$ cat src/rtl/exec_commit_stage.sv
// Commit stage behind the ALU. It evaluates ARM condition codes against the CPSR
// flags, commits the result and flags, and squashes wrong-path shadow slots after taken branches.
module exec_commit_stage #(
  parameter int BIT_WIDTH    = 32,
  parameter int SHADOW_SLOTS = 2
) (
  input  logic                 clk,
  input  logic                 reset,
  input  logic                 flush,
  input  logic                 in_valid,
  output logic                 in_ready,
  input  logic [3:0]           in_cond,
  input  logic [BIT_WIDTH-1:0] in_result,
  input  logic [3:0]           in_nzcv,
  input  logic                 in_set_flags,
  input  logic [3:0]           in_rd,
  input  logic                 in_writes_rd,
  input  logic                 in_is_branch,
  input  logic [BIT_WIDTH-1:0] in_target,
  output logic                 out_valid,
  input  logic                 out_ready,
  output logic                 out_we,
  output logic [3:0]           out_rd,
  output logic [BIT_WIDTH-1:0] out_data,
  output logic [3:0]           cpsr_nzcv,
  output logic                 branch_taken,
  output logic [BIT_WIDTH-1:0] branch_target
);

  logic [2:0] shadow_cnt;
  logic       cond_pass;
  logic       accept;
  logic       shadowed;
  logic       commit;
  logic       f_n, f_z, f_c, f_v;

  assign {f_n, f_z, f_c, f_v} = cpsr_nzcv;

  // NOTE: a default assignment ahead of the case keeps this block purely combinational (no latch).
  always_comb begin
    cond_pass = 1'b0;
    case (in_cond)
      4'b0000: cond_pass = f_z;
      4'b0001: cond_pass = ~f_z;
      4'b0010: cond_pass = f_c;
      4'b0011: cond_pass = ~f_c;
      4'b0100: cond_pass = f_n;
      4'b0101: cond_pass = ~f_n;
      4'b0110: cond_pass = f_v;
      4'b0111: cond_pass = ~f_v;
      4'b1000: cond_pass = f_c & ~f_z;
      4'b1001: cond_pass = ~f_c | f_z;
      4'b1010: cond_pass = (f_n == f_v);
      4'b1011: cond_pass = (f_n != f_v);
      4'b1100: cond_pass = ~f_z & (f_n == f_v);
      4'b1101: cond_pass = f_z | (f_n != f_v);
      4'b1110: cond_pass = 1'b1;
      default: cond_pass = 1'b0;
    endcase
  end

  assign in_ready = ~flush & (~out_valid | out_ready);
  assign accept   = in_valid & in_ready;
  assign shadowed = (shadow_cnt != 3'd0);
  assign commit   = accept & ~shadowed & cond_pass;

  // NOTE: sequential state uses non-blocking assignments so every register samples pre-edge values.
  always_ff @(posedge clk) begin
    if (reset) begin
      out_valid     <= 1'b0;
      out_we        <= 1'b0;
      out_rd        <= '0;
      out_data      <= '0;
      cpsr_nzcv     <= '0;
      branch_taken  <= 1'b0;
      branch_target <= '0;
      shadow_cnt    <= '0;
    end else begin
      branch_taken <= 1'b0;

      // A commit can only happen when the register is empty or draining, so it may overwrite.
      if (commit) begin
        out_valid <= 1'b1;
        out_we    <= in_writes_rd;
        out_rd    <= in_rd;
        out_data  <= in_result;
      end else if (out_ready) begin
        out_valid <= 1'b0;
        out_we    <= 1'b0;
      end

      if (commit && in_set_flags) begin
        cpsr_nzcv <= in_nzcv;
      end

      if (flush) begin
        shadow_cnt <= '0;
      end else if (accept && shadowed) begin
        shadow_cnt <= shadow_cnt - 3'd1;
      end else if (commit && in_is_branch) begin
        branch_taken  <= 1'b1;
        branch_target <= in_target;
        shadow_cnt    <= 3'(SHADOW_SLOTS);
      end
    end
  end

endmodule

$ cat config.mk
export PLATFORM = asap7
export DESIGN_NAME = exec_commit_stage
export DESIGN_NICKNAME = d
export VERILOG_FILES = /design/src/rtl/exec_commit_stage.sv
export SDC_FILE = /design/constraint.sdc
export NUM_CORES = 1
export LEC_CHECK = 0
export BUFFER_PORTS_ARGS = -buffer_cell BUFx4_ASAP7_75t_R
export CAP_MARGIN = 20
export CORE_MARGIN = 1.2
export CORE_UTILIZATION = 40
export CORNER = BC
export CTS_BUF_LIST = BUFx8_ASAP7_75t_R
export CTS_CLUSTER_DIAMETER = 10
export DETAILED_ROUTE_END_ITERATION = 10
export PLACE_DENSITY = 0.78
export SYNTH_ARGS = -nofsm -noshare
export SYNTH_HDL_FRONTEND = slang
export SYNTH_SLANG_ARGS = --single-unit
$ cat constraint.sdc
# times in ps, capacitances in fF
create_clock -name clk -period 230 [get_ports clk]
set_input_delay 0 -clock clk [delete_from_list [all_inputs] [get_ports clk]]
set_output_delay 0 -clock clk [all_outputs]
set_load 5 [all_outputs]
# --- Yosys cells after proc, flatten, opt, wreduce, memory -nomap -nowiden ---
# Cells that the tools add are included.
word_totals:
  out_inout_bits: 76
  elab_cells: 59
  ff_bits: 78
  inputBits: 84
classes:
  bitwise_logic: 17
  addsub: 1
  n_reduce_logical: 10
  eq_ne: 16
  n_mux: 7
ops:
  columns: ["operator", "n"]
  rows:
  - ["equality test 4 bit (second input constant)", 7]
  - ["equality test 4 x 3 -> 1 bit (second input constant)", 4]
  - ["one-hot mux 1 bit (15 select lines)", 1]
  - ["equality test 4 x 2 -> 1 bit (second input constant)", 2]
  - ["inverter 1 bit", 8]
  - ["bitwise AND 1 bit", 6]
  - ["two-way mux 3 bit", 2]
  - ["equality test 4 x 1 -> 1 bit (second input constant)", 1]
  - ["zero test 4 bit", 1]
  - ["two-way mux 1 bit", 4]
  - ["nonzero test 2 bit", 2]
  - ["logical AND 1 bit", 3]
  - ["OR 1 bit", 3]
  - ["AND reduction 3 bit", 1]
  - ["nonzero test 3 bit", 1]
  - ["OR reduction 3 bit", 1]
  - ["subtractor 3 x 1 -> 3 bit (second input constant)", 1]
  - ["OR reduction 2 bit", 1]
  - ["equality test 1 bit", 1]
  - ["inequality test 1 bit", 1]

# --- Logic depth before layout (Yosys ltp) ---
# Gate-level depths: netlist of the first run.
logic_depth:
  depth_word: 9
  depth_mapped: 8
  mapped_depth_nobuf: 6

# --- Least setup slack after synthesis of the first run ---
# OpenSTA, ideal clock, no wires.
synth_path:
  path_type: "flip-flop to flip-flop"
  from: "register shadow_cnt[0]"
  to: "register out_data[10]"
  slack_ps: 0.8
  arrival_time_ps: 214.0
  required_ps: 214.8
  synth_period_minus_slack_ps: 229.2
  path_buffers: 2
  setup_ps: 15.2
  stages_incl_launch_ff: 9
  cell_sequence: "DFFHQNx1 AND3x4 AND4x2 AND2x4 AND3x1 BUFx3 BUFx3 OR3x1 OA211x2"
synth_via:
  elab_chain_cells: 4
synth_rtl:
  columns: ["element", "line", "source"]
  rows:
  - ["start, declared", "30", "logic [2:0] shadow_cnt;"]
  - ["start signal, assigned", "99", "shadow_cnt <= shadow_cnt - 3'd1;"]
  - ["start signal, assigned", "103", "shadow_cnt <= 3'(SHADOW_SLOTS);"]
  - ["nonzero test 3 bit", "64", "assign shadowed = (shadow_cnt != 3'd0);"]
  - ["inverter 1 bit", "65", "assign commit = accept & ~shadowed & cond_pass;"]
  - ["bitwise AND 1 bit (2 in a row)", "65", null]
  - ["end signal, assigned", "86", "out_data <= in_result;"]
  - ["end, declared", "24", "output logic [BIT_WIDTH-1:0] out_data,"]
# Every way passes these cells.
# A chain may end at the register's enable or synchronous reset.

# --- Worst setup path in the final report of the first run ---
layout_path:
  from: "register cpsr_nzcv[3]"
  to: "register out_we"
layout_via:
  elab_chain_cells: 5
  elab_cells_between_ends: 9
  cone_classes: "eq/ne (2); mux (2); bitwise (4); reduce/logical (1)"
layout_rtl:
  columns: ["element", "line", "source"]
  rows:
  - ["start, declared", "25", "output logic [3:0] cpsr_nzcv,"]
  - ["start signal, assigned", "93", "cpsr_nzcv <= in_nzcv;"]
  - ["inequality test 1 bit or equality test 1 bit (tied branches)", null, null]
  - ["OR 1 bit or bitwise AND 1 bit (tied branches)", "56, 55", null]
  - ["one-hot mux 1 bit (15 select lines) (*)", "42", "case (in_cond)"]
  - ["bitwise AND 1 bit (*)", "65", null]
  - ["two-way mux 1 bit or nonzero test 2 bit (tied branches)", null, null]
  - ["end signal, assigned", "84", "out_we <= in_writes_rd;"]
  - ["end, declared", "22", "output logic out_we,"]
# Mark *: on every way between the ends. The rest lies on a longest branch, timed or not.

==> results of run 1 <==
flip-flops by register name, summed over array words and instances, names as in the netlist:
signal	flops
branch_target	32
out_data	32
cpsr_nzcv	4
out_rd	4
shadow_cnt	3
branch_taken	1
out_valid	1
out_we	1
timing repair:
action	4_1_cts	5_1_grt
setup buffers	0	2
hold buffers	135	15
hold endpoints to repair	77	11
resized for setup	0	2
setup endpoints to repair	0	3
cell families after synthesis:
| kind of cell | after synthesis |
|---|---|
| compound gates | 122 |
| buf+inv | 147 |
| flops | 78 |
| simple gates | 70 |
| xor+xnor | 3 |
cell usage after synthesis:
master | instances | share of area (%)
AND3x1 | 8 | 1.3
NAND2x1 | 5 | 0.82
OR2x2 | 3 | 0.49
AND4x2 | 2 | 0.44
DFFHQNx1 | 78 | 43
AOI221x1 | 5 | 1.9
AND2x2 | 5 | 0.82
AO22x2 | 1 | 0.27
OA21x2 | 34 | 6.5
INVx1 | 118 | 9.7
OR3x1 | 36 | 5.9
AOI21x1 | 2 | 0.44
OA211x2 | 39 | 8.5
AOI22x1 | 1 | 0.27
AND2x4 | 1 | 0.27
BUFx2 | 15 | 2.1
AO221x1 | 1 | 0.27
OR5x1 | 1 | 0.22
OAI21x1 | 3 | 0.66
BUFx6f | 3 | 0.82
OR4x1 | 1 | 0.19
XNOR2x2 | 3 | 0.90
BUFx3 | 11 | 1.8
AO21x1 | 5 | 0.82
NOR2x1 | 6 | 0.99
AND3x4 | 1 | 0.38
AOI211x1 | 31 | 10
NOR2x2 | 1 | 0.27
power breakdown:
group / internal, uW / leakage (uW) / switching, uW / total (uW)
logic: 207 / 0.0425 / 166 / 373
registers: 562 / 0.0128 / 14.6 / 576
clock network: 187 / 0.00160 / 188 / 375
stage by stage:
step	utilization [%]	instance area, um2	power [uW]
2_1_floorplan	-	53.3	783
3_3_place_gp	54.9	71.3	902
3_5_place_dp	54.9	71.3	905
4_1_cts	64.0	83.1	1320
5_1_grt	65.0	84.4	1360
6_report	65.0	84.4	1320
layout make-up:
type                       instances  area share, %
sequential                        78           26.9
clock buffer                       9           1.86
clock inverter                     7          0.484
timing repair buffer             328           34.6
inverter                         118           6.11
multi-input combinational        195           27.1
tap                               84           2.90
worst max-delay path, cell delays in order, from the launching register on:
cell,delay [ps]
DFFHQNx1,46
AND2x2,21
AO21x1,19
AO22x2,23
OA211x2,28
BUFx4f,20
OR5x1,36
OAI21x1,7
BUFx2,14
cell usage in the layout (no fill, tap or decap), types with 3 or more instances in the layout:
cell,instances
AND2x2,5
BUFx6f,6
XNOR2x2,3
OA211x2,39
BUFx2,150
NOR2x1,6
NAND2x1,5
OR3x1,36
INVx1,121
AND3x1,8
DFFHQNx1,78
AOI211x1,31
OA21x2,34
BUFx4,159
BUFx3,11
OAI21x1,3
BUFx8,9
AO21x1,5
OR2x2,3
AOI221x1,5
routing by layer:
layer	part of all wire [%]	track usage, %
M7	0	0
M6	0	0
M5	4.9	3.61
M4	11	3.84
M3	48	18.4
M2	36	19.3
final timing paths:
kind                          start  slack (ps)  cells past startpoint                end
hold / removal         in_target[1]           1                      5   branch_target[1]
setup / recovery       cpsr_nzcv[3]           5                      8             out_we
hold reg to reg   branch_target[25]          40                      1  branch_target[25]
setup reg to reg       cpsr_nzcv[3]           5                      8             out_we
==> summary.md, run 1 <==
| Metric | Value |
|---|---|
| Pin count of the biggest net entering global routing | 40 |
| Vias per cell | 6.13 |
| Slew margin rel. | 57.5% |
| Gpl congestion | 0.545 |
| CTS sink cnt | between 70 and 80 |
| M3 WL | 724 um |
| GRT Overall Usage | 9.24% |
| Final Skew | 2.23 ps |
| Syn. warnings | 1 |
| IO Count | 160 |
| Setup TNS | 0 ps |
| Full die area | 194 um2 |
| Clock Path Buffers | 2 |
| Mapped Nets | 504 |
| Cell variety after synth | 28 |
| Finished Layout Cells | 819 |
| Post-Route WL | about 1500 um |
| Critical Path End Type | flip-flop |
| Area of the multi-input gates | between 20 and 25 um2 |
| FF/Latch Area | ~23 um2 |
| Outcome | finished, final reports clean |
| Power density of the placed cells | 15700 nW/um2 |
| Mapped cell area | 53.3 um2 |
| Static Leakage | 0.0569 uW |
| Antenna cells | 0 |
| Xor and xnor area share after synthesis | 0.903% |
| WP data required | 263 ps |
| Hold crit path type | primary input to flip-flop |
| Initial core utilization | 41.0% |
| # setup viols final | 0 |
| Startpoint types | flip-flop |
| Final Max Tran Viols | 0 |
| Detail Route Antenna Nets | 0 |
| Number of global-route vias before repair | 4916 |
| Tmin final | 225 ps |
| F_max | between 4 and 5 GHz |
| WL/cell | 1.83 um |
| Initial DRT Pass Iterations | 3 |
| Setup WS pre-CTS | 7.79 ps |
| Post-DP HPWL | about 980 um |
| CTS tree | done |
| Global-route wire length before repair | 2320 um |
| CTS Buf Count | 9 |
| Clk Latency, worst-skew pair | about 40 ps |
| Share of cells above drive strength 1 | roughly three fifths |
| Final hold vios | 0 |
| Nets@finish | approximately 810 |
| Grt total ovfl | 0 |
| Detailed-route via count | around 5000 |
| Row count | 42 |
| CTS root buffer | BUFx8 |
| Placed insts | 651 |
| Compound-Gate Fraction of Synth Area | 29.9% |
| Worst Path Arrival | between 200 and 300 ps |
| Simple-Gate Fraction of Synth Area | between 10% and 20% |
| DIE WIDTH | roughly 14 um |
| Unrepaired setup endpoints after global routing | no |
| Final period utilization | 97.7% |
| Number of DRC markers in iteration 0 | between 80 and 90 |
| M4 wire length | 162 um |
| Crit Path Class | flip-flop to flip-flop |
| Die height | roughly 14 um |
| Largest family of logic cells by synthesized area | compound AO/OA/AOI/OAI gates |
| MaxCap Viol Count | 0 |
| Seq/Total Area, Yosys | 42.7% |
| DRC Markers | 0 |
| Clock transition at path regs | 12 ps |
| H-tree depth | 3 |
| Wl on M2 | about 540 um |
| Slew @ Worst Pin | 136 ps |
| Area delta synth->final | 58.5% |
| Peak supply drop | 5.66 mV |
| Crit path max fanout | 9 |
| Post-route setup slack | 5.35 ps |
| Core Region | 130 um2 |
| Port bufs | 159 |
| Fill cells | 549 |
| Area share of fa/ha/maj cells after synthesis | 0% |
| WHS | 1.16 ps |
| Yosys reg bits | between 70 and 80 |
| Syn avg cell area | 0.127 um2 |
| Post-Synthesis Cells | 420 |
No activity file was read; power rests on OpenSTA's default activity.
==> run 2, diff against run 1 <==
--- a/config.mk
+++ b/config.mk
@@ -13,6 +13,7 @@
 export CTS_BUF_LIST = BUFx8_ASAP7_75t_R
 export CTS_CLUSTER_DIAMETER = 10
 export DETAILED_ROUTE_END_ITERATION = 10
+export MAX_ROUTING_LAYER = M5
 export PLACE_DENSITY = 0.78
 export SYNTH_ARGS = -nofsm -noshare
 export SYNTH_HDL_FRONTEND = slang
==> summary.md, run 2 (same netlist as run 1, synthesis figures left out) <==
| Metric | Value |
|---|---|
| Gpl congestion | 0.583 (+7.1%) |
| Post-DP HPWL | 985 um (+0.82%) |
| Commonest non-fill, non-tap cell in the layout | BUFx4 |
| Unrepaired setup endpoints after global routing | yes |
| Die height | 13.9 um (unchanged) |
| Worst-path cell chain | AND2x2, AO21x1, AO22x2, OA211x2, BUFx6f, OR5x1, OAI21x1, BUFx2 |
| Core Region | 130 um2 (unchanged) |
| Clock transition at path regs | 13 ps (about the same) |
| CTS sink cnt | 78 (unchanged) |
| Vias per cell | 6.05 (-1.4%) |
| Slew margin rel. | 56.7% (-0.84 points) |
| Pin count of the biggest net entering global routing | 39 (-2.5%) |
| Number of global-route vias before repair | 4907 (-0.18%) |
| CP delay by family, top | compound AO/OA/AOI/OAI gates |
| GRT Overall Usage | 11.9% (+2.7 points) |
| Critical Path End Type | flip-flop |
| H-tree depth | 3 (unchanged) |
| Hold crit path type | primary input to flip-flop |
| Fill cells | 546 (-0.55%) |
| Final hold vios | 0 (unchanged) |
| Antenna cells | 0 (unchanged) |
| Start of the worst register-to-register path | cpsr_nzcv[0] |
| Final period utilization | 97.5% (-0.22 points) |
| M4 wire length | 140 um (-14%) |
| Detailed-route via count | 4955 (-1.4%) |
| Peak supply drop | 6.01 mV (+6.1%) |
| Clk Latency, worst-skew pair | 41 ps (about the same) |
| Area delta synth->final | 58.8% |
| MaxCap Viol Count | 0 (unchanged) |
| R2r setup slk | 6 ps (about the same) |
| WP buf/inv | 2 (unchanged) |
| Crit path max fanout | 9 (unchanged) |
| FF/Latch Area | 22.7 um2 (unchanged) |
| F_max | 4.46 GHz (+0.23%) |
| Top flop regs | branch_target (32), out_data (32) |
| Worst Path Arrival | 257 ps (about the same) |
| CTS root buffer | BUFx8 |
| Slew @ Worst Pin | 139 ps (+2.67 ps) |
| Number of DRC markers in iteration 0 | 48 (-45%) |
| Static Leakage | 0.0572 uW (+0.49%) |
| Full die area | 194 um2 (unchanged) |
| Initial core utilization | 41.0% (unchanged) |
| Power Total | 1340 uW (+1.4%) |
| Outcome | finished, final reports clean |
| Critical Path Max Stage Delay | 46 ps (about the same) |
| WL/cell | 1.82 um (-0.40%) |
| Port bufs | 159 (unchanged) |
| Global-route wire length before repair | 2310 um (-0.47%) |
| # setup viols final | 0 (unchanged) |
| Worst reg-to-reg path cell count | 8 (unchanged) |
| RR Endpoint | out_we |
| Worst hold path endpoint | branch_target[5] |
| Nets@finish | 814 (unchanged) |
| Commonest non-fill, non-tap cells in the layout | BUFx4, BUFx2, INVx1 |
| Clock Path Buffers | 2 (unchanged) |
| Final Max Tran Viols | 0 (unchanged) |
| Worst path slowest cell | DFFHQNx1 |
| Area of the multi-input gates | 22.9 um2 (unchanged) |
| DRC Markers | 0 (unchanged) |
| Setup WS pre-CTS | 7.62 ps (-0.177 ps) |
| Row count | 42 (unchanged) |
| M3 WL | 712 um (-1.7%) |
| Hold path depth | 5 (unchanged) |
| Startpoint types | flip-flop |
| Power density of the placed cells | 15900 nW/um2 (+1.2%) |
| Share of cells above drive strength 1 | 58.8% (+0.14 points) |
| Final Skew | 2.30 ps (+0.0703 ps) |
| Post-route setup slack | 5.86 ps (+0.507 ps) |
| Grt total ovfl | 0 (unchanged) |
| Post-Route WL | 1490 um (-0.40%) |
| Hold path start | in_target[5] |
| IO Count | 160 (unchanged) |
| CTS tree | done |
| DIE WIDTH | 13.9 um (unchanged) |
| Detail Route Antenna Nets | 0 (unchanged) |
| WP data required | 263 ps (about the same) |
| Tmin final | 224 ps (-0.507 ps) |
| Wl on M2 | 559 um (+4.3%) |
| Crit Path Class | flip-flop to flip-flop |
| CTS Buf Count | 9 (unchanged) |
| Initial DRT Pass Iterations | 4 (+1) |
[run 2: metrics by stage]
step / util [%] / setup TNS (ps) / cells / hold WS, ps / instance area, um2
final: 65.2 / 0 / 819 / 0.0838 / 84.6
after floorplan: - / 0 / 420 / 2.86 / 53.3
after CTS: 64.0 / 0 / 801 / -11.3 / 83.1
after detailed placement: 54.9 / 0 / 651 / 21.6 / 71.3
after global placement: 54.9 / 0 / 651 / 21.5 / 71.3
after global routing: 65.2 / -0.217 / 819 / 0.418 / 84.6
[run 2: worst max path at each step]
stage                  start                 to  cells after the start
2_1_floorplan  shadow_cnt[0]       out_data[10]                      8
3_3_place_gp    cpsr_nzcv[3]       out_data[23]                      7
3_5_place_dp   shadow_cnt[1]  branch_target[11]                      8
4_1_cts         cpsr_nzcv[3]             out_we                      8
5_1_grt        shadow_cnt[0]  branch_target[16]                      8
6_report        cpsr_nzcv[0]             out_we                      8
[run 2: report_power, final]
group / internal (uW) / leakage, uW / switching [uW]
combinational: 208 / 0.0427 / 166
sequential: 562 / 0.0128 / 14.8
clock: 205 / 0.00172 / 188
total: 974 / 0.0572 / 368
[run 2: layout make-up]
type,instances,share of cell area [%]
clock buffers,10,2.07
clock inverters,6,0.414
inverters,118,6.10
multi-input cells,195,27.0
flip-flops and latches,78,26.9
well taps,84,2.90
repair buffers,328,34.6
[run 2: worst min-delay path: stages]
cell and delay, ps:
BUFx2 10, BUFx4 17, INVx1 5, OA21x2 13
AOI211x1 7
[run 2: per-layer routing]
metal  GRT usage (%)  vias up  share of wire, %
M5              3.91        0               5.3
M3              18.3      330                48
M2              19.7     2540                38
M6                 -        0                 0
M4              2.62       89               9.4
M1                 -     1996                 -
M7                 -        -                 0
[run 2: timing repair]
action	4_1_cts	5_1_grt
endpoints found under the setup margin	0	11
endpoints found under the hold margin	77	11
setup buffers	0	3
gates resized for setup	0	3
hold buffers	134	15
